This run uses the ASAP7 PDK with modified .lib files. The gates' delay, capacitance and power values were changed, so the results differ from those of the original ASAP7. The other PDK files (.lef, .gds, wire RC) are unchanged.

File: config.mk
export PLATFORM = asap7
export DESIGN_NAME = router_sched_flat
export DESIGN_NICKNAME = d
export VERILOG_FILES = /design/src/rtl/router_sched_if.sv /design/src/rtl/router_sched.sv /design/src/flat_wrapper.sv
export SDC_FILE = /design/constraint.sdc
export NUM_CORES = 1
export LEC_CHECK = 0
export ABC_AREA = 1
export BUFFER_PORTS_ARGS = -buffer_cell BUFx2_ASAP7_75t_R
export CAP_MARGIN = 25
export CORE_UTILIZATION = 53
export CORNER = WC
export DETAILED_ROUTE_END_ITERATION = 10
export PLACE_DENSITY = 0.87
export REMOVE_ABC_BUFFERS = 1
export SYNTH_ARGS = -nofsm -noshare
export SYNTH_HDL_FRONTEND = slang
export SYNTH_SLANG_ARGS = --single-unit
export WC_NLDM_LIB_FILES = /design/modified/asap7sc7p5t_AO_RVT_SS_nldm_211120.lib /design/modified/asap7sc7p5t_INVBUF_RVT_SS_nldm_220122.lib /design/modified/asap7sc7p5t_OA_RVT_SS_nldm_211120.lib /design/modified/asap7sc7p5t_SIMPLE_RVT_SS_nldm_211120.lib /design/modified/asap7sc7p5t_SEQ_RVT_SS_nldm_220123.lib
File: constraint.sdc
# times in ps, capacitances in fF
create_clock -name clk -period 1650 [get_ports clk]
set_clock_uncertainty 20 [all_clocks]
set_input_delay 247.5 -clock clk [delete_from_list [all_inputs] [get_ports clk]]
set_output_delay 247.5 -clock clk [all_outputs]
set_load 1 [all_outputs]
File: src/rtl/router_sched_if.sv
// Requester-side handshake, credit returns and router datapath bundle for router_sched.
// The master modport is the requester/router side; the scheduler takes the slave modport.
interface router_sched_if #(
  parameter int DATA_WIDTH = 32
);
  logic [3:0]              req_valid;
  logic [7:0]              req_addr;
  logic [4*DATA_WIDTH-1:0] req_data;
  logic [3:0]              req_ready;
  logic [3:0]              dst_credit_ret;
  logic [DATA_WIDTH-1:0]   din;
  logic                    din_en;
  logic [1:0]              addr;

  modport master (
    output req_valid, req_addr, req_data, dst_credit_ret,
    input  req_ready, din, din_en, addr
  );

  modport slave (
    input  req_valid, req_addr, req_data, dst_credit_ret,
    output req_ready, din, din_en, addr
  );
endinterface

File: src/rtl/router_sched.sv
// Credit-based round-robin scheduler feeding the 1-to-4 router, with a flush/drain FSM.
// Optional sticky over-return flag on output credit_err when ROUTER_SCHED_CREDIT_ERR_EN is defined.
//
// state   | meaning
// --------+-------------------------------------------------------------
// S_RUN   | arbitration enabled; flush moves to S_DRAIN
// S_DRAIN | grants blocked; when all credits are full pulse flush_done, go S_RUN
module router_sched #(
  parameter int DATA_WIDTH = 32,
  parameter int CREDITS    = 4
) (
  input  logic           clk,
  input  logic           resetn,
  router_sched_if.slave  bus,
  input  logic           flush,
  output logic           flush_done
`ifdef ROUTER_SCHED_CREDIT_ERR_EN
  ,
  output logic           credit_err
`endif
);
  localparam int CW = $clog2(CREDITS + 1);
  localparam logic [CW-1:0] CMAX = CW'(CREDITS);

  typedef enum logic {S_RUN, S_DRAIN} state_t;

  state_t        state, state_nxt;
  logic [CW-1:0] credit     [4];
  logic [CW-1:0] credit_nxt [4];
  logic [1:0]    dst [4];
  logic [3:0]    full_vec;
  logic          all_full;
  logic [3:0]    elig;
  logic [3:0]    grant;
  logic          gnt_any;
  logic [1:0]    gnt_idx;
  logic [1:0]    gnt_dst;
  logic [1:0]    idx;
  logic [1:0]    rr_ptr;

  always_comb begin
    for (int i = 0; i < 4; i++) begin
      dst[i]      = bus.req_addr[2*i +: 2];
      full_vec[i] = (credit[i] == CMAX);
    end
  end

  assign all_full = &full_vec;

  // Gating with resetn keeps req_ready low while reset is held, even though
  // the reset state itself (RUN, full credits) would otherwise allow grants.
  always_comb begin
    for (int i = 0; i < 4; i++) begin
      elig[i] = resetn && bus.req_valid[i] && (state == S_RUN) &&
                (credit[dst[i]] != '0);
    end
  end

  always_comb begin
    grant   = '0;
    gnt_any = 1'b0;
    gnt_idx = rr_ptr;
    idx     = rr_ptr;
    for (int k = 0; k < 4; k++) begin
      idx = rr_ptr + 2'(k);
      if (!gnt_any && elig[idx]) begin
        gnt_any = 1'b1;
        gnt_idx = idx;
      end
    end
    if (gnt_any) grant[gnt_idx] = 1'b1;
  end

  assign bus.req_ready = grant;
  assign gnt_dst       = dst[gnt_idx];

  // A grant and a return to the same destination cancel out; returns at full are dropped.
  always_comb begin
    for (int d = 0; d < 4; d++) begin
      credit_nxt[d] = credit[d];
      if (gnt_any && (gnt_dst == 2'(d))) begin
        if (!bus.dst_credit_ret[d]) credit_nxt[d] = credit[d] - CW'(1);
      end else if (bus.dst_credit_ret[d] && !full_vec[d]) begin
        credit_nxt[d] = credit[d] + CW'(1);
      end
    end
  end

  always_ff @(posedge clk or negedge resetn) begin
    if (!resetn) begin
      for (int d = 0; d < 4; d++) credit[d] <= CMAX;
    end else begin
      for (int d = 0; d < 4; d++) credit[d] <= credit_nxt[d];
    end
  end

  always_ff @(posedge clk or negedge resetn) begin
    if (!resetn) state <= S_RUN;
    else         state <= state_nxt;
  end

  always_comb begin
    state_nxt  = state;
    flush_done = 1'b0;
    case (state)
      S_RUN: begin
        if (flush) state_nxt = S_DRAIN;
      end
      S_DRAIN: begin
        if (all_full) begin
          flush_done = 1'b1;
          state_nxt  = S_RUN;
        end
      end
      default: state_nxt = S_RUN;
    endcase
  end

  always_ff @(posedge clk or negedge resetn) begin
    if (!resetn) begin
      bus.din    <= '0;
      bus.addr   <= '0;
      bus.din_en <= 1'b0;
      rr_ptr     <= '0;
    end else begin
      bus.din_en <= gnt_any;
      if (gnt_any) begin
        bus.din  <= bus.req_data[gnt_idx*DATA_WIDTH +: DATA_WIDTH];
        bus.addr <= gnt_dst;
        rr_ptr   <= gnt_idx + 2'd1;
      end
    end
  end

`ifdef ROUTER_SCHED_CREDIT_ERR_EN
  always_ff @(posedge clk or negedge resetn) begin
    if (!resetn)                            credit_err <= 1'b0;
    else if (|(bus.dst_credit_ret & full_vec)) credit_err <= 1'b1;
  end
`endif

endmodule

File: src/flat_wrapper.sv
// flat-port wrapper written by rule: the top's interface ports become plain ports
module router_sched_flat 
#(
  parameter int DATA_WIDTH = 32,
  parameter int CREDITS    = 4
)
  (clk, resetn, flush, flush_done, bus_req_valid, bus_req_addr, bus_req_data, bus_dst_credit_ret, bus_req_ready, bus_din, bus_din_en, bus_addr);
  router_sched_if #(.DATA_WIDTH(DATA_WIDTH)) bus_i ();
  input  logic clk;
  input  logic resetn;
  input  logic flush;
  output logic flush_done;
  input wire logic [$bits(bus_i.req_valid)-1:0] bus_req_valid;
  input wire logic [$bits(bus_i.req_addr)-1:0] bus_req_addr;
  input wire logic [$bits(bus_i.req_data)-1:0] bus_req_data;
  input wire logic [$bits(bus_i.dst_credit_ret)-1:0] bus_dst_credit_ret;
  output wire logic [$bits(bus_i.req_ready)-1:0] bus_req_ready;
  output wire logic [$bits(bus_i.din)-1:0] bus_din;
  output wire logic [$bits(bus_i.din_en)-1:0] bus_din_en;
  output wire logic [$bits(bus_i.addr)-1:0] bus_addr;
  assign bus_i.req_valid = bus_req_valid;
  assign bus_i.req_addr = bus_req_addr;
  assign bus_i.req_data = bus_req_data;
  assign bus_i.dst_credit_ret = bus_dst_credit_ret;
  assign bus_req_ready = bus_i.req_ready;
  assign bus_din = bus_i.din;
  assign bus_din_en = bus_i.din_en;
  assign bus_addr = bus_i.addr;
  router_sched #(.DATA_WIDTH(DATA_WIDTH), .CREDITS(CREDITS)) u_core (.clk(clk), .resetn(resetn), .bus(bus_i), .flush(flush), .flush_done(flush_done));
endmodule
File: asap7_excerpts/config.mk
# Some lines of asap7/config.mk
# A value set with ?= is a default, which the design's own settings replace.
export DONT_USE_CELLS          = *x1p*_ASAP7* *xp*_ASAP7*
export DONT_USE_CELLS          += SDF* ICG*
export MIN_ROUTING_LAYER       ?= M2
export MIN_CLK_ROUTING_LAYER   ?= M4
export MAX_ROUTING_LAYER       ?= M7
File: asap7_excerpts/tech.lef
# Some lines of asap7/lef/asap7_tech_1x_201209.lef
LAYER M1
  TYPE ROUTING ;
  DIRECTION VERTICAL ;
  PITCH 0.036 ;
  WIDTH 0.018 ;
END M1
LAYER M2
  TYPE ROUTING ;
  DIRECTION HORIZONTAL ;
  WIDTH 0.018 ;
  PITCH 0.045 0.036 ;
END M2
LAYER M3
  TYPE ROUTING ;
  DIRECTION VERTICAL ;
  PITCH 0.036 ;
  WIDTH 0.018 ;
END M3
LAYER M4
  TYPE ROUTING ;
  DIRECTION HORIZONTAL ;
  PITCH 0.048 ;
  WIDTH 0.024 ;
END M4
LAYER M5
  TYPE ROUTING ;
  DIRECTION VERTICAL ;
  PITCH 0.048 ;
  WIDTH 0.024 ;
END M5
LAYER M6
  TYPE ROUTING ;
  DIRECTION HORIZONTAL ;
  PITCH 0.064 ;
  WIDTH 0.032 ;
END M6
LAYER M7
  TYPE ROUTING ;
  DIRECTION VERTICAL ;
  PITCH 0.064 ;
  WIDTH 0.032 ;
  TYPE ROUTING ;
  DIRECTION VERTICAL ;
END M7
# Some lines of asap7/lef/asap7sc7p5t_28_R_1x_220121a.lef
SITE asap7sc7p5t
  CLASS CORE ;
  SIZE 0.054 BY 0.270 ;
END asap7sc7p5t
File: asap7_excerpts/setRC.tcl
# Some lines of asap7/setRC.tcl
# kohm/um and fF/um, for estimates until the routed wires are extracted.
set_layer_rc -layer M2 -resistance 4.62311E-02 -capacitance 1.84542E-01
set_layer_rc -layer M3 -resistance 3.63251E-02 -capacitance 1.53955E-01
set_layer_rc -layer M4 -resistance 2.03083E-02 -capacitance 1.89434E-01
set_layer_rc -layer M5 -resistance 1.93005E-02 -capacitance 1.71593E-01
set_layer_rc -layer M6 -resistance 1.18619E-02 -capacitance 1.76146E-01
set_layer_rc -layer M7 -resistance 1.25311E-02 -capacitance 1.47030E-01
set_wire_rc -signal -resistance 3.23151E-02 -capacitance 1.73323E-01
set_wire_rc -clock -resistance 5.13971E-02 -capacitance 1.44549E-01
File: asap7_excerpts/modified/cells.lib
/* Modified .lib (not the original ASAP7 values) */
/* Excerpt of the modified library that the flow read. Cells: for some kinds of gate, the type with
   the most total area after synthesis of the first run. It also covers part of the worst setup path
   after layout of the first run. Some of that path's arcs have their delay table, with only the
   index points near the path's slews and loads. Further tables are examples, with their first few
   index points only. Units and nominal conditions, the same in each file, are given once. Other
   cells, attributes and tables are omitted. */
/* /design/modified/asap7sc7p5t_AO_RVT_SS_nldm_211120.lib (modified) */
library (asap7sc7p5t_AO_RVT_SS_nldm_211120) {
  delay_model : table_lookup;
  capacitive_load_unit (1,ff);
  leakage_power_unit : "1pW";
  time_unit : "1ps";
  voltage_unit : "1V";
  nom_voltage : 0.63;
  lu_table_template (delay_template_7x7_x1) {
    variable_1 : input_net_transition;
    variable_2 : total_output_net_capacitance;
  }
  cell (AO22x1_ASAP7_75t_R) {
    area : 0.13122;
    leakage_power () {
      value : 890.971;
    }
    pin (Y) {
      direction : output;
      function : "(A1 * A2) + (B1 * B2)";
      timing () {
        related_pin : "A1";
        timing_sense : positive_unate;
        timing_type : combinational;
        cell_rise (delay_template_7x7_x1) {
          index_1 ("5, 10, 20");
          index_2 ("0.72, 1.44, 2.88");
          values ( \
            "55.8125, 66.2078, 84.5299", \
            "58.2962, 68.6906, 87.0076", \
            "63.0332, 73.4163, 91.7447" \
          );
        }
      }
    }
    pin (A1) {
      direction : input;
      capacitance : 0.375208;
    }
    pin (A2) {
      direction : input;
      capacitance : 0.411133;
    }
    pin (B1) {
      direction : input;
      capacitance : 0.399395;
    }
    pin (B2) {
      direction : input;
      capacitance : 0.427011;
    }
  }
}
/* /design/modified/asap7sc7p5t_INVBUF_RVT_SS_nldm_220122.lib (modified) */
library (asap7sc7p5t_INVBUF_RVT_SS_nldm_211120) {
  lu_table_template (delay_template_7x7_x1) {
    variable_1 : input_net_transition;
    variable_2 : total_output_net_capacitance;
  }
  cell (BUFx2_ASAP7_75t_R) {
    area : 0.0729;
    leakage_power () {
      value : 1471;
    }
    pin (Y) {
      direction : output;
      function : "A";
      timing () {
        related_pin : "A";
        timing_sense : positive_unate;
        timing_type : combinational;
        cell_fall (delay_template_7x7_x1) {
          index_1 ("20, 40, 80");
          index_2 ("1.44, 2.88");
          values ( \
            "30.9809, 35.3506", \
            "37.5898, 41.9668", \
            "48.0209, 52.6879" \
          );
        }
      }
    }
    pin (A) {
      direction : input;
      capacitance : 0.450785;
    }
  }
  cell (INVx1_ASAP7_75t_R) {
    area : 0.04374;
    leakage_power () {
      value : 297.006;
    }
    pin (Y) {
      direction : output;
      function : "!A";
    }
    pin (A) {
      direction : input;
      capacitance : 0.682944;
    }
  }
  cell (INVx3_ASAP7_75t_R) {
    area : 0.0729;
    pin (Y) {
      direction : output;
      function : "!A";
      timing () {
        related_pin : "A";
        timing_sense : negative_unate;
        timing_type : combinational;
        cell_rise (delay_template_7x7_x1) {
          index_1 ("20, 40, 80, 160");
          index_2 ("5.76, 11.52, 23.04");
          values ( \
            "21.7455, 33.6852, 57.3132", \
            "28.8645, 40.9842, 64.536", \
            "38.9101, 54.7102, 79.062", \
            "52.057, 74.2047, 106.429" \
          );
        }
      }
    }
    pin (A) {
      direction : input;
      capacitance : 1.93776;
    }
  }
}
/* /design/modified/asap7sc7p5t_OA_RVT_SS_nldm_211120.lib (modified) */
library (asap7sc7p5t_OA_RVT_SS_nldm_211120) {
  lu_table_template (delay_template_7x7_x1) {
    variable_1 : input_net_transition;
    variable_2 : total_output_net_capacitance;
  }
  power_lut_template (power_template_7x7_x1) {
    variable_1 : input_transition_time;
    variable_2 : total_output_net_capacitance;
  }
  cell (OAI21x1_ASAP7_75t_R) {
    area : 0.11664;
    leakage_power () {
      value : 916.421;
    }
    pin (Y) {
      direction : output;
      function : "(!A1 * !A2) + (!B)";
      timing () {
        related_pin : "A2";
        timing_sense : negative_unate;
        timing_type : combinational;
        cell_rise (delay_template_7x7_x1) {
          index_1 ("20, 40, 80");
          index_2 ("1.44, 2.88, 5.76");
          values ( \
            "36.9862, 51.3693, 80.2058", \
            "44.3825, 59.4597, 88.1456", \
            "55.1846, 73.0593, 104.146" \
          );
        }
      }
      internal_power () {
        related_pin : "B";
        when : "(!A1 * A2)";
        rise_power (power_template_7x7_x1) {
          index_1 ("5, 10, 20");
          index_2 ("0.72, 1.44");
          values ( \
            "0.39047, 0.395355", \
            "0.383529, 0.388404", \
            "0.374169, 0.380736" \
          );
        }
      }
    }
    pin (A1) {
      direction : input;
      capacitance : 0.997393;
    }
    pin (A2) {
      direction : input;
      capacitance : 0.848136;
    }
    pin (B) {
      direction : input;
      capacitance : 1.13253;
    }
  }
}
/* /design/modified/asap7sc7p5t_SIMPLE_RVT_SS_nldm_211120.lib (modified) */
library (asap7sc7p5t_SIMPLE_RVT_SS_nldm_211120) {
  lu_table_template (delay_template_7x7_x1) {
    variable_1 : input_net_transition;
    variable_2 : total_output_net_capacitance;
  }
  power_lut_template (power_template_7x7_x1) {
    variable_1 : input_transition_time;
    variable_2 : total_output_net_capacitance;
  }
  cell (AND2x2_ASAP7_75t_R) {
    area : 0.08748;
    pin (Y) {
      direction : output;
      function : "(A * B)";
      timing () {
        related_pin : "A";
        timing_sense : positive_unate;
        timing_type : combinational;
        cell_fall (delay_template_7x7_x1) {
          index_1 ("80, 160");
          index_2 ("1.44, 2.88");
          values ( \
            "92.5483, 100.995", \
            "120.276, 129.548" \
          );
        }
      }
    }
    pin (A) {
      direction : input;
      capacitance : 0.357997;
    }
    pin (B) {
      direction : input;
      capacitance : 0.39231;
    }
  }
  cell (AND3x1_ASAP7_75t_R) {
    area : 0.08748;
    leakage_power () {
      value : 768.978;
    }
    pin (Y) {
      direction : output;
      function : "(A * B * C)";
    }
    pin (A) {
      direction : input;
      capacitance : 0.438934;
    }
    pin (B) {
      direction : input;
      capacitance : 0.408906;
    }
    pin (C) {
      direction : input;
      capacitance : 0.408274;
    }
  }
  cell (NAND2x1_ASAP7_75t_R) {
    area : 0.08748;
    leakage_power () {
      value : 479.353;
    }
    pin (Y) {
      direction : output;
      function : "(!A) + (!B)";
      internal_power () {
        related_pin : "B";
        rise_power (power_template_7x7_x1) {
          index_1 ("5, 10, 20");
          index_2 ("0.72, 1.44, 2.88");
          values ( \
            "0.139351, 0.143709, 0.14688", \
            "0.133628, 0.139085, 0.142865", \
            "0.129183, 0.132127, 0.137638" \
          );
        }
      }
    }
    pin (A) {
      direction : input;
      capacitance : 0.82316;
    }
    pin (B) {
      direction : input;
      capacitance : 0.822755;
    }
  }
  cell (NAND2x2_ASAP7_75t_R) {
    area : 0.1458;
    pin (Y) {
      direction : output;
      function : "(!A) + (!B)";
      timing () {
        related_pin : "A";
        timing_sense : negative_unate;
        timing_type : combinational;
        cell_rise (delay_template_7x7_x1) {
          index_1 ("80, 160");
          index_2 ("5.76, 11.52");
          values ( \
            "80.8275, 108.698", \
            "109.952, 147.979" \
          );
        }
      }
    }
    pin (A) {
      direction : input;
      capacitance : 1.59419;
    }
    pin (B) {
      direction : input;
      capacitance : 1.70075;
    }
  }
  cell (NOR2x1_ASAP7_75t_R) {
    area : 0.08748;
    leakage_power () {
      value : 689.79;
    }
    pin (Y) {
      direction : output;
      function : "(!A * !B)";
      timing () {
        related_pin : "B";
        timing_sense : negative_unate;
        timing_type : combinational;
        cell_fall (delay_template_7x7_x1) {
          index_1 ("20, 40, 80, 160");
          index_2 ("2.88, 5.76");
          values ( \
            "40.1406, 61.5761", \
            "51.5731, 73.0298", \
            "70.4897, 96.3688", \
            "97.5092, 133.249" \
          );
        }
      }
    }
    pin (A) {
      direction : input;
      capacitance : 1.02482;
    }
    pin (B) {
      direction : input;
      capacitance : 1.04166;
    }
  }
  cell (OR3x1_ASAP7_75t_R) {
    area : 0.08748;
    leakage_power () {
      value : 540.783;
    }
    pin (Y) {
      direction : output;
      function : "(A) + (B) + (C)";
      timing () {
        related_pin : "A";
        timing_sense : positive_unate;
        timing_type : combinational;
        cell_rise (delay_template_7x7_x1) {
          index_1 ("5, 10, 20");
          index_2 ("0.72, 1.44");
          values ( \
            "30.9938, 38.8456", \
            "33.8036, 41.694", \
            "39.407, 47.2556" \
          );
        }
      }
    }
    pin (A) {
      direction : input;
      capacitance : 0.626064;
    }
    pin (B) {
      direction : input;
      capacitance : 0.582429;
    }
    pin (C) {
      direction : input;
      capacitance : 0.583023;
    }
  }
  cell (TIEHIx1_ASAP7_75t_R) {
    area : 0.04374;
    leakage_power () {
      value : 0.891531;
    }
    pin (H) {
      direction : output;
      function : "1";
    }
  }
  cell (XOR2x2_ASAP7_75t_R) {
    area : 0.16038;
    leakage_power () {
      value : 1974.92;
    }
    pin (Y) {
      direction : output;
      function : "(A * !B) + (!A * B)";
      timing () {
        related_pin : "A";
        timing_sense : positive_unate;
        timing_type : combinational;
        when : "!B";
        cell_rise (delay_template_7x7_x1) {
          index_1 ("5, 10");
          index_2 ("1.44, 2.88, 5.76");
          values ( \
            "47.623, 56.4254, 71.5918", \
            "49.7229, 58.5064, 73.6621" \
          );
        }
      }
    }
    pin (A) {
      direction : input;
      capacitance : 0.813365;
    }
    pin (B) {
      direction : input;
      capacitance : 0.86511;
    }
  }
}
/* /design/modified/asap7sc7p5t_SEQ_RVT_SS_nldm_220123.lib (modified) */
library (asap7sc7p5t_SEQ_RVT_SS_nldm_220123) {
  lu_table_template (delay_template_7x7) {
    variable_1 : input_net_transition;
    variable_2 : total_output_net_capacitance;
  }
  power_lut_template (passive_power_template_7x1) {
    variable_1 : input_transition_time;
  }
  cell (DFFASRHQNx1_ASAP7_75t_R) {
    area : 0.37908;
    leakage_power () {
      value : 2002.19;
    }
    pin (QN) {
      direction : output;
      function : "IQN";
      timing () {
        related_pin : "CLK";
        timing_sense : non_unate;
        timing_type : rising_edge;
        cell_fall (delay_template_7x7) {
          index_1 ("10, 20, 40");
          index_2 ("2.88, 5.76");
          values ( \
            "158.625, 189.429", \
            "164.15, 194.967", \
            "174.52, 205.317" \
          );
        }
      }
    }
    pin (CLK) {
      direction : input;
      capacitance : 0.355865;
      internal_power () {
        when : "(!D * !RESETN * !SETN * !QN)";
        rise_power (passive_power_template_7x1) {
          index_1 ("5, 10, 20");
          values ( \
            "0.32477, 0.322365, 0.318555" \
          );
        }
      }
    }
    pin (D) {
      direction : input;
      capacitance : 0.432805;
    }
    pin (RESETN) {
      direction : input;
      capacitance : 0.5773;
    }
    pin (SETN) {
      direction : input;
      capacitance : 0.841656;
    }
    ff (IQN,IQNN) {
      clear : "!SETN";
      clocked_on : "CLK";
      next_state : "!D";
      preset : "!RESETN";
    }
  }
}
Results with the modified .lib:
### Word level (Yosys, flattened, before mapping)

Cells that the tools add are included.

| word-level totals | value |
|---|---|
| flip-flop bits (word level) | 50 |
| latch bits | 0 |
| bits in writable memories | 0 |
| memory bits (read-only) | 0 |
| output and inout port bits | 40 |
| logic and storage cells | 145 |
| memories kept | 0 |

| operators by class | value |
|---|---|
| add/sub/neg operators | 12 |
| multiply operators | 0 |
| divide/modulo/power cells | 0 |
| order comparisons | 11 |
| equal/unequal tests | 11 |
| shift operators | 1 |
| muxes and demuxes | 50 |
| bitwise operators | 6 |
| reduce and logical (&&, ||, !) cells | 45 |

Operator list:

| cell | number |
|---|---|
| variable part select 128 x 8 -> 32 bit | 1 |
| two-way mux 3 bit | 20 |
| binary-select mux 3 bit (select 2 bit) | 4 |
| logical AND 1 bit | 24 |
| greater-or-equal comparator 3 bit, second input constant | 5 |
| < comparator 2 x 3 -> 1 bit, second input constant | 5 |
| NOT 2 -> 3 bit | 5 |
| two-way mux 1 bit | 13 |
| adder 3 x 1 -> 3 bit, second input constant | 4 |
| == test 3 bit, second input constant | 4 |
| nonzero test 3 bit | 4 |
| subtractor 3 x 1 -> 3 bit, second input constant | 4 |
| two-way mux 2 bit | 5 |
| binary-select mux 1 bit (select 2 bit) | 4 |
| != test 2 bit, second input constant | 4 |
| AND reduction 2 bit | 4 |
| nonzero test 2 bit | 4 |
| logical NOT 1 bit | 7 |
| adder 2 x 1 -> 2 bit, second input constant | 2 |
| adder 2 bit, second input constant | 2 |
| binary-select mux 2 bit (select 2 bit) | 1 |
| == test 2 bit, second input constant | 2 |
| two-way mux 4 bit | 1 |
| AND reduction 4 bit | 1 |
| other kinds (6) | 6 |

### Longest topological paths before layout

Gate-level depths: netlist of the first run.

| depth | value |
|---|---|
| depth after elaboration | 26 |
| depth in mapped cells | 24 |

### Least setup slack after synthesis of the first run

Ideal clock, no wire load.

| path | value |
|---|---|
| path kind | input port to flip-flop |
| start point | in bus_req_addr[4] |
| end point | reg u_core.credit[7] in the netlist's numbering |
| library setup time | 66.9 ps |
| arrival | 1317.4 ps |
| required time | 1563.1 ps |
| path slack | 245.7 ps |
| stages | 23 |
| path through | BUFx2 -> INVx1 -> OAI21x1 -> NAND2x1 -> OAI21x1 -> OAI21x1 -> NAND3x1 -> NAND2x1 -> NOR2x1 -> NAND3x2 -> NAND2x2 -> NAND2x2 -> INVx3 -> NAND2x1 -> NAND3x1 -> NAND2x2 -> INVx2 -> BUFx6f -> NAND2x2 -> NAND2x1 -> NAND2x1 -> NAND2x1 -> OAI21x1 |

| between the ends | value |
|---|---|
| longest elaborated chain between the ends | 26 |
| elaborated cells between the ends (all ways) | 37 |
| classes of those cells | eq/ne (2); mux (22); bitwise (2); reduce/logical (11) |

RTL lines:

| item | line | text |
|---|---|---|
| start, declared | flat_wrapper.sv:14 | `input wire logic [$bits(bus_i.req_addr)-1:0] bus_req_addr;` |
| NOT 2 -> 3 bit (not written as such) | router_sched.sv:55 | `(credit[dst[i]] != '0);` |
| binary-select mux 3 bit (select 2 bit) | router_sched.sv:55 |  |
| two-way mux 3 bit (not written as such) (2 in series) | router_sched.sv:55 |  |
| nonzero test 3 bit | router_sched.sv:55 |  |
| logical AND 1 bit | router_sched.sv:54 | `elig[i] = resetn && bus.req_valid[i] && (state == S_RUN) &&` |
| binary-select mux 1 bit (select 2 bit) | router_sched.sv:66 | `if (!gnt_any && elig[idx]) begin` |
| two-way mux 1 bit (not written as such) | router_sched.sv:66 |  |
| two-way mux 1 bit | router_sched.sv:66 |  |
| [8 not listed] | -- |  |
| two-way mux 2 bit | router_sched.sv:66 |  |
| NOT 2 -> 3 bit (not written as such) | router_sched.sv:75 | `assign gnt_dst = dst[gnt_idx];` |
| binary-select mux 2 bit (select 2 bit) | router_sched.sv:75 |  |
| two-way mux 2 bit (not written as such) (2 in series) | router_sched.sv:75 |  |
| == test 2 x 1 -> 1 bit | router_sched.sv:81 | `if (gnt_any && (gnt_dst == 2'(d))) begin` |
| logical AND 1 bit (*) | router_sched.sv:81 |  |
| != test 2 bit (no line) / nonzero test 2 bit (equally long branches) | -- |  |
| AND reduction 2 bit (no line) | -- |  |
| end, declared | router_sched.sv:28 | `logic [CW-1:0] credit [4];` |

Every way passes the cells marked *; elsewhere a longest branch is shown, timed or not. The select of a mux whose other input is x is not followed.
A chain may end at the register's enable or synchronous reset.

### Worst setup path after layout of the first run

| path | value |
|---|---|
| start point | reg u_core.credit[9] in the netlist's numbering |
| end point | out bus_req_ready[0] |

| between the ends | value |
|---|---|
| longest elaborated chain between the ends | 22 |
| elaborated cells between the ends (all ways) | 47 |
| classes of those cells | order compare (2); mux (30); reduce/logical (15) |

RTL lines:

| item | line | text |
|---|---|---|
| binary-select mux 3 bit (select 2 bit) | router_sched.sv:55 |  |
| two-way mux 3 bit (not written as such) (2 in series) | router_sched.sv:55 |  |
| nonzero test 3 bit | router_sched.sv:55 |  |
| logical AND 1 bit | router_sched.sv:54 |  |
| binary-select mux 1 bit (select 2 bit) | router_sched.sv:66 |  |
| two-way mux 1 bit (not written as such) | router_sched.sv:66 |  |
| two-way mux 1 bit | router_sched.sv:66 |  |
| logical NOT 1 bit | router_sched.sv:66 |  |
| [5 not listed] | -- |  |
| logical NOT 1 bit | router_sched.sv:66 |  |
| logical AND 1 bit | router_sched.sv:66 |  |
| two-way mux 2 bit | router_sched.sv:66 |  |
| < comparator 2 x 3 -> 1 bit (not written as such) / greater-or-equal comparator 2 x 1 -> 1 bit (equally long branches) | router_sched.sv:71 | `if (gnt_any) grant[gnt_idx] = 1'b1;` |
| logical AND 1 bit (not written as such) | router_sched.sv:71 |  |
| two-way mux 1 bit (not written as such) | router_sched.sv:71 |  |
| demux 1 bit (select 2 bit) | router_sched.sv:71 |  |
| two-way mux 4 bit (*) | router_sched.sv:71 |  |
| end, declared | flat_wrapper.sv:17 | `output wire logic [$bits(bus_i.req_ready)-1:0] bus_req_ready;` |

Marked as above.

### Cells and area after synthesis of the first run, for the excerpt's cell types

Cells by type:

| cell type | number | area of all instances (µm²) |
|---|---|---|
| DFFASRHQNx1 | 50 | 18.954 |
| OAI21x1 | 84 | 9.798 |
| NAND2x1 | 105 | 9.185 |
| INVx1 | 124 | 5.424 |
| AO22x1 | 31 | 4.068 |
| BUFx2 | 29 | 2.114 |
| NOR2x1 | 20 | 1.750 |
| NAND2x2 | 9 | 1.312 |
| XOR2x2 | 7 | 1.123 |
| OR3x1 | 6 | 0.525 |
| AND3x1 | 3 | 0.262 |
| AND2x2 | 1 | 0.087 |
| INVx3 | 1 | 0.073 |
| TIEHIx1 | 1 | 0.044 |
| types not in the excerpt (14) | 111 | 14.609 |
| all cells | 582 | 69.328 |

### Slew, load and delay along the final worst setup path of the first run

Extracted parasitics: loads include the wires, and delays are computed at the effective capacitance, not at the whole load.

| launch | value |
|---|---|
| path kind | flip-flop to output port |
| launch clock arrival | 75.7 ps |

Arc by arc:

| cell type | pins | edge in and out | input wire delay (ps) | slew at the input (ps) | load capacitance (fF) | cell delay (ps) | arrival at the output (ps) |
|---|---|---|---|---|---|---|---|
| DFFASRHQNx1 | CLK -> QN | rise -> fall | 0.0 | 35.3 | 3.77 | 181.5 | 257.2 |
| NAND2x2 | A -> Y | fall -> rise | 0.3 | 105.3 | 7.67 | 99.6 | 357.0 |
| OAI21x1 | A2 -> Y | rise -> fall | 2.0 | 122.5 | 0.93 | 47.8 | 406.8 |
| NAND2x1 | B -> Y | fall -> rise | 0.1 | 52.6 | 1.10 | 42.0 | 448.9 |
| OAI21x1 | A2 -> Y | rise -> fall | 0.1 | 46.0 | 1.98 | 41.5 | 490.5 |
| OAI21x1 | A2 -> Y | fall -> rise | 0.2 | 48.2 | 2.34 | 56.3 | 547.1 |
| NAND2x1 | B -> Y | rise -> fall | 0.3 | 77.3 | 2.07 | 48.4 | 595.8 |
| NAND2x1 | B -> Y | fall -> rise | 0.3 | 57.2 | 0.91 | 40.7 | 636.8 |
| NAND2x1 | B -> Y | rise -> fall | 0.1 | 60.7 | 3.35 | 54.7 | 691.5 |
| NAND2x1 | A -> Y | fall -> rise | 0.2 | 66.9 | 2.41 | 69.0 | 760.7 |
| NOR2x1 | B -> Y | rise -> fall | 0.3 | 79.9 | 3.28 | 73.9 | 834.9 |
| NAND3x2 | A -> Y | fall -> rise | 0.4 | 78.9 | 6.81 | 84.0 | 919.3 |
| NAND2x2 | B -> Y | rise -> fall | 0.8 | 120.7 | 4.95 | 62.2 | 982.4 |
| INVx3 | A -> Y | fall -> rise | 0.6 | 77.6 | 8.63 | 45.4 | 1028.4 |
| NOR2x1 | B -> Y | rise -> fall | 1.0 | 59.9 | 4.91 | 77.4 | 1106.8 |
| AND2x2 | A -> Y | fall -> fall | 0.6 | 96.1 | 0.59 | 93.0 | 1200.4 |
| BUFx2 | A -> Y | fall -> fall | 0.0 | 25.1 | 1.14 | 31.7 | 1232.2 |

| end of the path | value |
|---|---|
| arrival | 1232.3 ps |
| required time | 1382.5 ps |
| path slack | 150.2 ps |

Results with the modified .lib:
==> flow_metrics.env, run 1 <==
export IMPL_nets=949
export IMPL_wl_m4_um=285
export IMPL_worstRegToRegCells=22
export IMPL_cts_resized=0
export IMPL_fp_coreArea_um2=129
export IMPL_postRouteAntennaNets=0
export IMPL_die_x_um=13.4
export IMPL_drive_above_1_share_pct=32.0
export IMPL_syn_area_per_cell_um2=0.119
export IMPL_synth_top_cell_by_area="DFFASRHQNx1"
export IMPL_critPathCaptureType="output port"
export IMPL_fill_cells=672
export IMPL_synth_most_common_cell="INVx1"
export IMPL_routed_wl_um=1630
export IMPL_htree_num_levels=2
export IMPL_wl_m2_um=507
export IMPL_utilization_pct=67.2
export IMPL_dr_total_vias=5805
export IMPL_crit_arrival_ps=1232
export IMPL_grt_setup_unrepaired="no"
export IMPL_netlist_instances=582
export IMPL_hpwl_um=1350
export IMPL_start_util_pct=53.7
export IMPL_numCtsBuffers=5
export IMPL_cts_sinks=50
export IMPL_fmax_ghz=0.667
export IMPL_async_flop_share_pct=100
export IMPL_synth_top_area_share_pct=27.3
export IMPL_yosysUniqueCellTypes=28
export IMPL_worstReg2RegStart="u_core.credit[9]$_DFFE_PN0P_"
export IMPL_seq_area_frac_synth_pct=27.3
export IMPL_netlist_top_cells_count="INVx1 (124), NAND2x1 (105), OAI21x1 (84)"
export IMPL_worstHoldPathType="reg -> reg"
export IMPL_io_pins=187
export IMPL_cts_tree="built"
export IMPL_wl_m3_um=769
export IMPL_critical_path_startpoint_type="flop"
export IMPL_final_area_um2=86.8
export IMPL_grt_max_degree=62
export IMPL_n_antenna_cell=0
export IMPL_viasPerCell=6.55
export IMPL_hold_buffers=0
export IMPL_post_cts_repair_setup_buffers=0
export IMPL_crit_type="reg -> out"
export IMPL_final_setup_viol_count=0
export IMPL_clkLatencyLatePin_ps=76
export IMPL_die_h_um=13.4
export IMPL_drc=0
export IMPL_placed_cell_area_um2=86.0
export IMPL_synth_seq_cells=50
export IMPL_clkTransAtPathRegs_ps=35
export IMPL_grt_pass1_wl_um=2690
export IMPL_grt_pass1_vias=5834
export IMPL_status="complete, no violations"
export IMPL_io_buffers=186
export IMPL_worstPathRequired_ps=1383
export IMPL_drtPass1Iterations=4
export IMPL_max_slew_margin_rel_pct=33.7
export IMPL_cts_max_path_buffers=2
export IMPL_syn_area_um2=69.3
export IMPL_grt_usage_pct=11.4
export IMPL_min_period_over_period_pct=90.9
export IMPL_root_buffer="BUFx4"
export IMPL_slew_violations=0
export IMPL_die_area_um2=181
export IMPL_wl_per_cell_um=1.84
export IMPL_gp_congestion=0.585
export IMPL_netlist_top_cells_area="DFFASRHQNx1 (27%), OAI21x1 (14%), NAND2x1 (13%), INVx1 (7.8%), NAND3x1 (6.2%)"
export IMPL_hold_viol_final=0
export IMPL_ys_warn_count=1
export IMPL_path_max_fanout=10
export IMPL_hp_start="u_core.credit[2]$_DFFE_PN1P_"
export IMPL_area_growth_pct=25.3
export IMPL_globalRouteOverflowTotal=0
export IMPL_fin_crit_ps=1500
export IMPL_cap_violations=0
export IMPL_hold_depth=1
export IMPL_drt_iter0_markers=97
export IMPL_worstMarginPinSlew_ps=212
export IMPL_synth_ff_type="DFFASRHQNx1"
export IMPL_rows=42
export IMPL_crit_path_start="u_core.credit[9]$_DFFE_PN0P_"
## cell usage in the layout (no fill, tap or decap), drive strengths merged
| cell | synthesis | routed |
|---|---|---|
| OR4 | 1 | 1 |
| AO22 | 31 | 31 |
| DFFASRHQN | 50 | 50 |
| OAI21 | 84 | 84 |
| INV | 127 | 127 |
| NAND2 | 114 | 114 |
| NAND3 | 31 | 31 |
| AO21 | 38 | 38 |
| OR3 | 6 | 6 |
| XOR2 | 8 | 8 |
| NOR2 | 20 | 20 |
| AND2 | 1 | 1 |
| AO32 | 3 | 3 |
| OA22 | 28 | 28 |
| AND3 | 3 | 3 |
| AOI22 | 1 | 1 |
| AOI21 | 1 | 1 |
| XNOR2 | 2 | 2 |
| TIEHI | 1 | 50 |
| AO221 | 1 | 1 |
| BUF | 31 | 202 |
## cells by family after synthesis
kind of cell              Yosys count  share of synthesized area (%)
AOI/OAI and AO/OA                 187                           31.8
xor gates and xnor gates           10                           2.33
buffers and inverters             158                           11.5
DFF                                50                           27.3
other                               1                         0.0631
and+or+nand+nor                   176                           27.0
## metrics by stage
| stage | hold slack (ps) | std cells | setup TNS, ps | setup slack [ps] |
|---|---|---|---|---|
| floorplan | 115 | 600 | -6487 | -188 |
| global placement | 120 | 879 | 0 | 173 |
| detailed placement | 122 | 879 | 0 | 127 |
| CTS | 122 | 886 | 0 | 158 |
| global route | 128 | 886 | 0 | 104 |
| finish | 122 | 886 | 0 | 150 |
## layout make-up
cell class / count / area (µm²) / area share, %
Tie cell: 50 / 2.19 / 2.52
Timing Repair Buffer: 195 / 14.4 / 16.6
Multi-Input combinational cell: 373 / 42.4 / 48.8
Sequential cell: 50 / 19.0 / 21.8
Tap cell: 84 / 2.45 / 2.82
Clock buffer: 7 / 0.846 / 0.974
Inverter: 127 / 5.63 / 6.48
## layer usage
metal	track usage (%)	up-vias	part of all wire [%]
M4	7.50	75	18
M3	22.8	490	47
M1	-	2267	-
M6	0	0	0
M7	0	-	0
M5	2.90	0	4.0
M2	22.5	2973	31
## registers in the layout (all words and copies together), names as in the netlist
name and flops:
u_core.bus.addr 2, u_core.bus.din 32, u_core.bus.din_en 1, u_core.credit 12
u_core.rr_ptr 2, u_core.state 1
## worst max-delay path, cell delays in order, from the launching register on
cell	delay, ps
DFFASRHQNx1	182
NAND2x2	100
OAI21x1	48
NAND2x1	42
OAI21x1	42
OAI21x1	56
NAND2x1	48
NAND2x1	41
NAND2x1	55
NAND2x1	69
NOR2x1	74
NAND3x2	84
NAND2x2	62
INVx3	45
NOR2x1	77
AND2x2	93
BUFx2	32
## worst paths after layout
path | to | slack (ps)
min in group asynchronous | u_core.state$_DFF_PN0_ | 168
min reg2reg | u_core.credit[2]$_DFFE_PN1P_ | 122
max reg2reg | u_core.credit[5]$_DFFE_PN1P_ | 158
max in group asynchronous | u_core.credit[5]$_DFFE_PN1P_ | 1290
max | bus_req_ready[0] | 150
min | u_core.credit[2]$_DFFE_PN1P_ | 122
Power of run 1 is left out: the tool's default activity adds up to more than one toggle a clock period on the data nets, which glitch-free logic cannot reach.
==> run 2: changes to the inputs <==
==> constraint.sdc (replaced) <==
# times in ps, capacitances in fF
create_clock -name clk -period 1650 [get_ports clk]
set_clock_uncertainty 20 [all_clocks]
set_input_delay 82.5 -clock clk [delete_from_list [all_inputs] [get_ports clk]]
set_output_delay 82.5 -clock clk [all_outputs]
set_load 1 [all_outputs]
Results with the modified .lib:
==> flow_metrics.env, run 2 (synthesized netlist as in run 1, its figures left out) <==
export IMPL_area_growth_pct=25.2
export IMPL_final_setup_viol_count=0
export IMPL_cts_tree="built"
export IMPL_wl_per_cell_um=1.83
export IMPL_layout_common_cells="BUFx2 (187), INVx1 (123), NAND2x1 (105), OAI21x1 (84)"
export IMPL_post_cts_repair_setup_buffers=0
export IMPL_die_x_um=13.4
export IMPL_fin_crit_ps=1473
export IMPL_critPathCaptureType="flop"
export IMPL_grt_usage_pct=11.1
export IMPL_clkTransAtPathRegs_ps=37
export IMPL_status="complete, no violations"
export IMPL_reg_top3="u_core.bus.din x32, u_core.credit x12"
export IMPL_grt_max_degree=62
export IMPL_hold_viol_final=0
export IMPL_critical_path_startpoint_type="flop"
export IMPL_drtPass1Iterations=3
export IMPL_start_util_pct=53.7
export IMPL_io_pins=187
export IMPL_rows=42
export IMPL_cts_sinks=50
export IMPL_viasPerCell=6.49
export IMPL_cap_violations=0
export IMPL_worstMarginPinSlew_ps=211
export IMPL_dr_total_vias=5761
export IMPL_postRouteAntennaNets=0
export IMPL_routed_wl_um=1620
export IMPL_gp_congestion=0.585
export IMPL_whs_ps=6.04
export IMPL_drt_iter0_markers=57
export IMPL_drc=0
export IMPL_hpwl_um=1340
export IMPL_numCtsBuffers=5
export IMPL_nets=949
export IMPL_globalRouteOverflowTotal=0
export IMPL_crit_type="reg -> reg"
export IMPL_max_slew_margin_rel_pct=34.0
export IMPL_min_period_over_period_pct=89.3
export IMPL_layout_commonest_cell="BUFx2"
export IMPL_root_buffer="BUFx4"
export IMPL_regMostFlops="u_core.bus.din"
export IMPL_largest_register_ffs=32
export IMPL_worstHoldPathType="in -> reg"
export IMPL_cts_max_path_buffers=2
export IMPL_path_max_fanout=14
export IMPL_grt_setup_unrepaired="no"
export IMPL_grt_pass1_vias=5668
export IMPL_die_area_um2=181
export IMPL_tns_ps=0
export IMPL_drive_above_1_share_pct=32.1
export IMPL_htree_num_levels=2
export IMPL_die_h_um=13.4
export IMPL_grt_pass1_wl_um=2610
export IMPL_fmax_ghz=0.679
export IMPL_worstPathRequired_ps=1671
export IMPL_n_antenna_cell=0
export IMPL_slew_violations=0
export IMPL_io_buffers=186
export IMPL_clkLatencyLatePin_ps=76
export IMPL_crit_arrival_ps=1495
export IMPL_fp_coreArea_um2=129
-- run 2: cell types whose count changed in the layout (fill, tap and decap cells not counted), sizes merged --
cell,delta
BUF,-1
INV,+2
-- run 2: worst paths after layout --
kind / from / to / slack [ps] / cells after the start
max: u_core.credit[3]$_DFFE_PN0P_ / u_core.credit[5]$_DFFE_PN1P_ / 177 / 22
min: flush / u_core.state$_DFF_PN0_ / 6 / 3
max reg2reg: u_core.credit[3]$_DFFE_PN0P_ / u_core.credit[5]$_DFFE_PN1P_ / 177 / 22
min reg2reg: u_core.credit[2]$_DFFE_PN1P_ / u_core.credit[2]$_DFFE_PN1P_ / 123 / 1
max in group asynchronous: resetn / u_core.credit[11]$_DFFE_PN1P_ / 1445 / 3
min in group asynchronous: resetn / u_core.state$_DFF_PN0_ / 17 / 3
-- run 2: metrics by stage --
stage	utilization, %	area, µm²	setup WS, ps	cells
after floorplan	-	69.1	-158	600
after global placement	66.5	85.9	231	878
after detailed placement	66.5	85.9	186	878
after CTS	67.1	86.7	184	886
after global routing	67.2	86.8	116	887
final	67.2	86.8	177	887
-- run 2: final cells by class --
type,instances,area (µm²)
well taps,84,2.45
inverters,127,5.63
tie cells,50,2.19
repair buffers,195,14.4
clock inverters,2,0.146
fillers,654,42.4
flip-flops and latches,50,19.0
clock buffers,6,0.685
multi-input cells,373,42.4
-- run 2: critical path: stages, from the launching register on --
cell	delay, ps
DFFASRHQNx1	185
NAND2x2	91
OAI21x1	51
NAND3x1	54
INVx1	30
OAI21x1	51
NAND2x1	43
NAND2x1	43
NAND2x1	59
NAND2x1	70
NOR2x1	71
NAND3x2	80
NAND2x2	62
INVx3	45
NAND2x1	33
NAND3x1	57
NAND2x2	30
BUFx3	54
INVx2	62
OAI21x1	43
NAND2x1	77
NAND2x1	39
XOR2x2	79
-- run 2: repair_timing --
action,CTS,global route
endpoints found under the hold margin,0,1
hold buffers,0,1
resized for setup,0,0
-- run 2: routing by layer --
| metal | up-vias | wire length, µm | GRT usage (%) |
|---|---|---|---|
| M1 | 2268 | - | - |
| M2 | 2976 | 516 | 22.4 |
| M3 | 432 | 762 | 21.4 |
| M4 | 85 | 278 | 7.77 |
| M5 | 0 | 64 | 2.95 |
| M6 | 0 | 0 | 0 |
| M7 | - | 0 | 0 |
Power of run 2 is left out for the same reason.
==> run 3: changes to the inputs <==
--- a/config.mk
+++ b/config.mk
@@ -12,7 +12,6 @@
 export CORNER = WC
 export DETAILED_ROUTE_END_ITERATION = 10
 export PLACE_DENSITY = 0.87
-export REMOVE_ABC_BUFFERS = 1
 export SYNTH_ARGS = -nofsm -noshare
 export SYNTH_HDL_FRONTEND = slang
 export SYNTH_SLANG_ARGS = --single-unit
==> constraint.sdc (replaced) <==
# times in ps, capacitances in fF
create_clock -name clk -period 1447 [get_ports clk]
set_clock_uncertainty 20 [all_clocks]
set_input_delay 72.35 -clock clk [delete_from_list [all_inputs] [get_ports clk]]
set_output_delay 72.35 -clock clk [all_outputs]
set_load 1 [all_outputs]
Results with the modified .lib:
==> flow_metrics.env, run 3 (synthesized netlist as in run 1, its figures left out) <==
export IMPL_status="complete, no violations"
export IMPL_fp_coreArea_um2=129
export IMPL_timing_critical_path_buf_inv=3
export IMPL_area_growth_pct=28.4
export IMPL_postRouteAntennaNets=0
export IMPL_largest_register_ffs=32
export IMPL_start_util_pct=53.7
export IMPL_layout_common_cells="BUFx2 (190), INVx1 (122), NAND2x1 (105), OAI21x1 (84)"
export IMPL_hpwl_um=1470
export IMPL_numCtsBuffers=5
export IMPL_drtPass1Iterations=4
export IMPL_grt_pass1_wl_um=2750
export IMPL_die_h_um=13.4
export IMPL_io_buffers=186
export IMPL_worstPathRequired_ps=1467
export IMPL_grt_pass1_vias=5902
export IMPL_drt_iter0_markers=97
export IMPL_worst_path_largest_cell_delay_ps=177
export IMPL_fin_crit_ps=1406
export IMPL_utilization_pct=68.9
export IMPL_dr_total_vias=5973
export IMPL_cts_tree="built"
export IMPL_grt_max_degree=62
export IMPL_critPathCaptureType="flop"
export IMPL_final_area_um2=89.0
export IMPL_die_x_um=13.4
export IMPL_clkLatencyLatePin_ps=78
export IMPL_cts_sinks=50
export IMPL_nets=972
export IMPL_htree_num_levels=2
export IMPL_wl_per_cell_um=1.91
export IMPL_final_setup_viol_count=0
export IMPL_drc=0
export IMPL_wl_m3_um=861
export IMPL_crit_type="reg -> reg"
export IMPL_max_slew_margin_rel_pct=19.8
export IMPL_regMostFlops="u_core.bus.din"
export IMPL_io_pins=187
export IMPL_placed_cell_area_um2=86.3
export IMPL_cap_violations=0
export IMPL_slew_violations=0
export IMPL_layout_commonest_cell="BUFx2"
export IMPL_grt_usage_pct=11.8
export IMPL_gp_congestion=0.583
export IMPL_path_max_fanout=11
export IMPL_worstHoldPathType="in -> async"
export IMPL_crit_arrival_ps=1426
export IMPL_n_antenna_cell=0
export IMPL_routed_wl_um=1740
export IMPL_globalRouteOverflowTotal=0
export IMPL_whs_ps=7.55
export IMPL_dp_slack_ps=27.7
export IMPL_reg_top3="u_core.bus.din x32, u_core.credit x12"
export IMPL_clkTransAtPathRegs_ps=37
export IMPL_path_cells="NAND2x2 -> OAI21x1 -> NAND3x1 -> INVx1 -> OAI21x1 -> NAND2x1 -> NAND2x1 -> NAND2x1 -> NAND2x1 -> NOR2x1 -> NAND3x2 -> NAND2x2 -> INVx3 -> NAND2x1 -> NAND3x1 -> NAND2x2 -> INVx2 -> OAI21x1 -> NAND2x1 -> NAND2x1 -> XOR2x2"
export IMPL_cp_top_family="simple AND/OR/NAND/NOR gates"
export IMPL_fin_ws_ps=40.9
export IMPL_wl_m4_um=254
export IMPL_min_period_over_period_pct=97.2
export IMPL_fmax_ghz=0.711
export IMPL_root_buffer="BUFx4"
export IMPL_viasPerCell=6.56
export IMPL_wl_m2_um=523
export IMPL_hold_viol_final=0
export IMPL_die_area_um2=181
export IMPL_worstMarginPinSlew_ps=257
export IMPL_path_common_cell="NAND2x1"
export IMPL_cts_max_path_buffers=2
export IMPL_crit_path_top_delay_cell="DFFASRHQNx1"
export IMPL_critical_path_startpoint_type="flop"
export IMPL_rows=42
export IMPL_drive_above_1_share_pct=34.1
run 3: timing repair:
item	in CTS	in global routing
endpoints found under the setup margin	0	38
hold endpoints to repair	4	0
gates resized for setup	0	1
setup buffers	0	16
hold buffers	4	0
run 3: stage by stage:
stage | setup TNS [ps] | std cells
floorplan | 0 | 631
global placement | 0 | 882
detailed placement | 0 | 882
CTS | 0 | 894
global route | -13.0 | 910
finish | 0 | 910
run 3: cell type report:
class                   count  area, µm²
tie cells                  50       2.19
flip-flops and latches     50       19.0
clock inverters             1     0.0875
inverters                 127       5.64
repair buffers            218       16.4
fillers                   666       40.2
well taps                  84       2.45
multi-input cells         373       42.4
clock buffers               7      0.919
run 3: path summary, 6_finish.rpt:
kind	slack [ps]	depth (start not counted)	from	to
worst max-delay path	41	21	u_core.credit[3]$_DFFE_PN0P_	u_core.credit[5]$_DFFE_PN1P_
worst min-delay path	8	4	resetn	u_core.bus.din[29]$_DFFE_PN0P_
worst max register to register	41	21	u_core.credit[3]$_DFFE_PN0P_	u_core.credit[5]$_DFFE_PN1P_
worst min register to register	120	2	u_core.credit[1]$_DFFE_PN0P_	u_core.credit[1]$_DFFE_PN0P_
max in group asynchronous	1229	4	resetn	u_core.credit[2]$_DFFE_PN1P_
min in group clk	23	4	flush	u_core.state$_DFF_PN0_
run 3: worst min-delay path, cell delays in order:
cell and delay [ps]:
BUFx2 18, BUFx2 21, BUFx2 27, BUFx2 29
run 3: metal layers:
metal,up-vias,global-route usage (%),part of all wire (%)
M5,0,3.83,5.6
M1,2313,-,-
M7,-,0,0
M3,445,24.7,50
M2,3110,22.9,30
M4,105,6.08,15
M6,0,0,0
Power of run 3 is left out for the same reason.
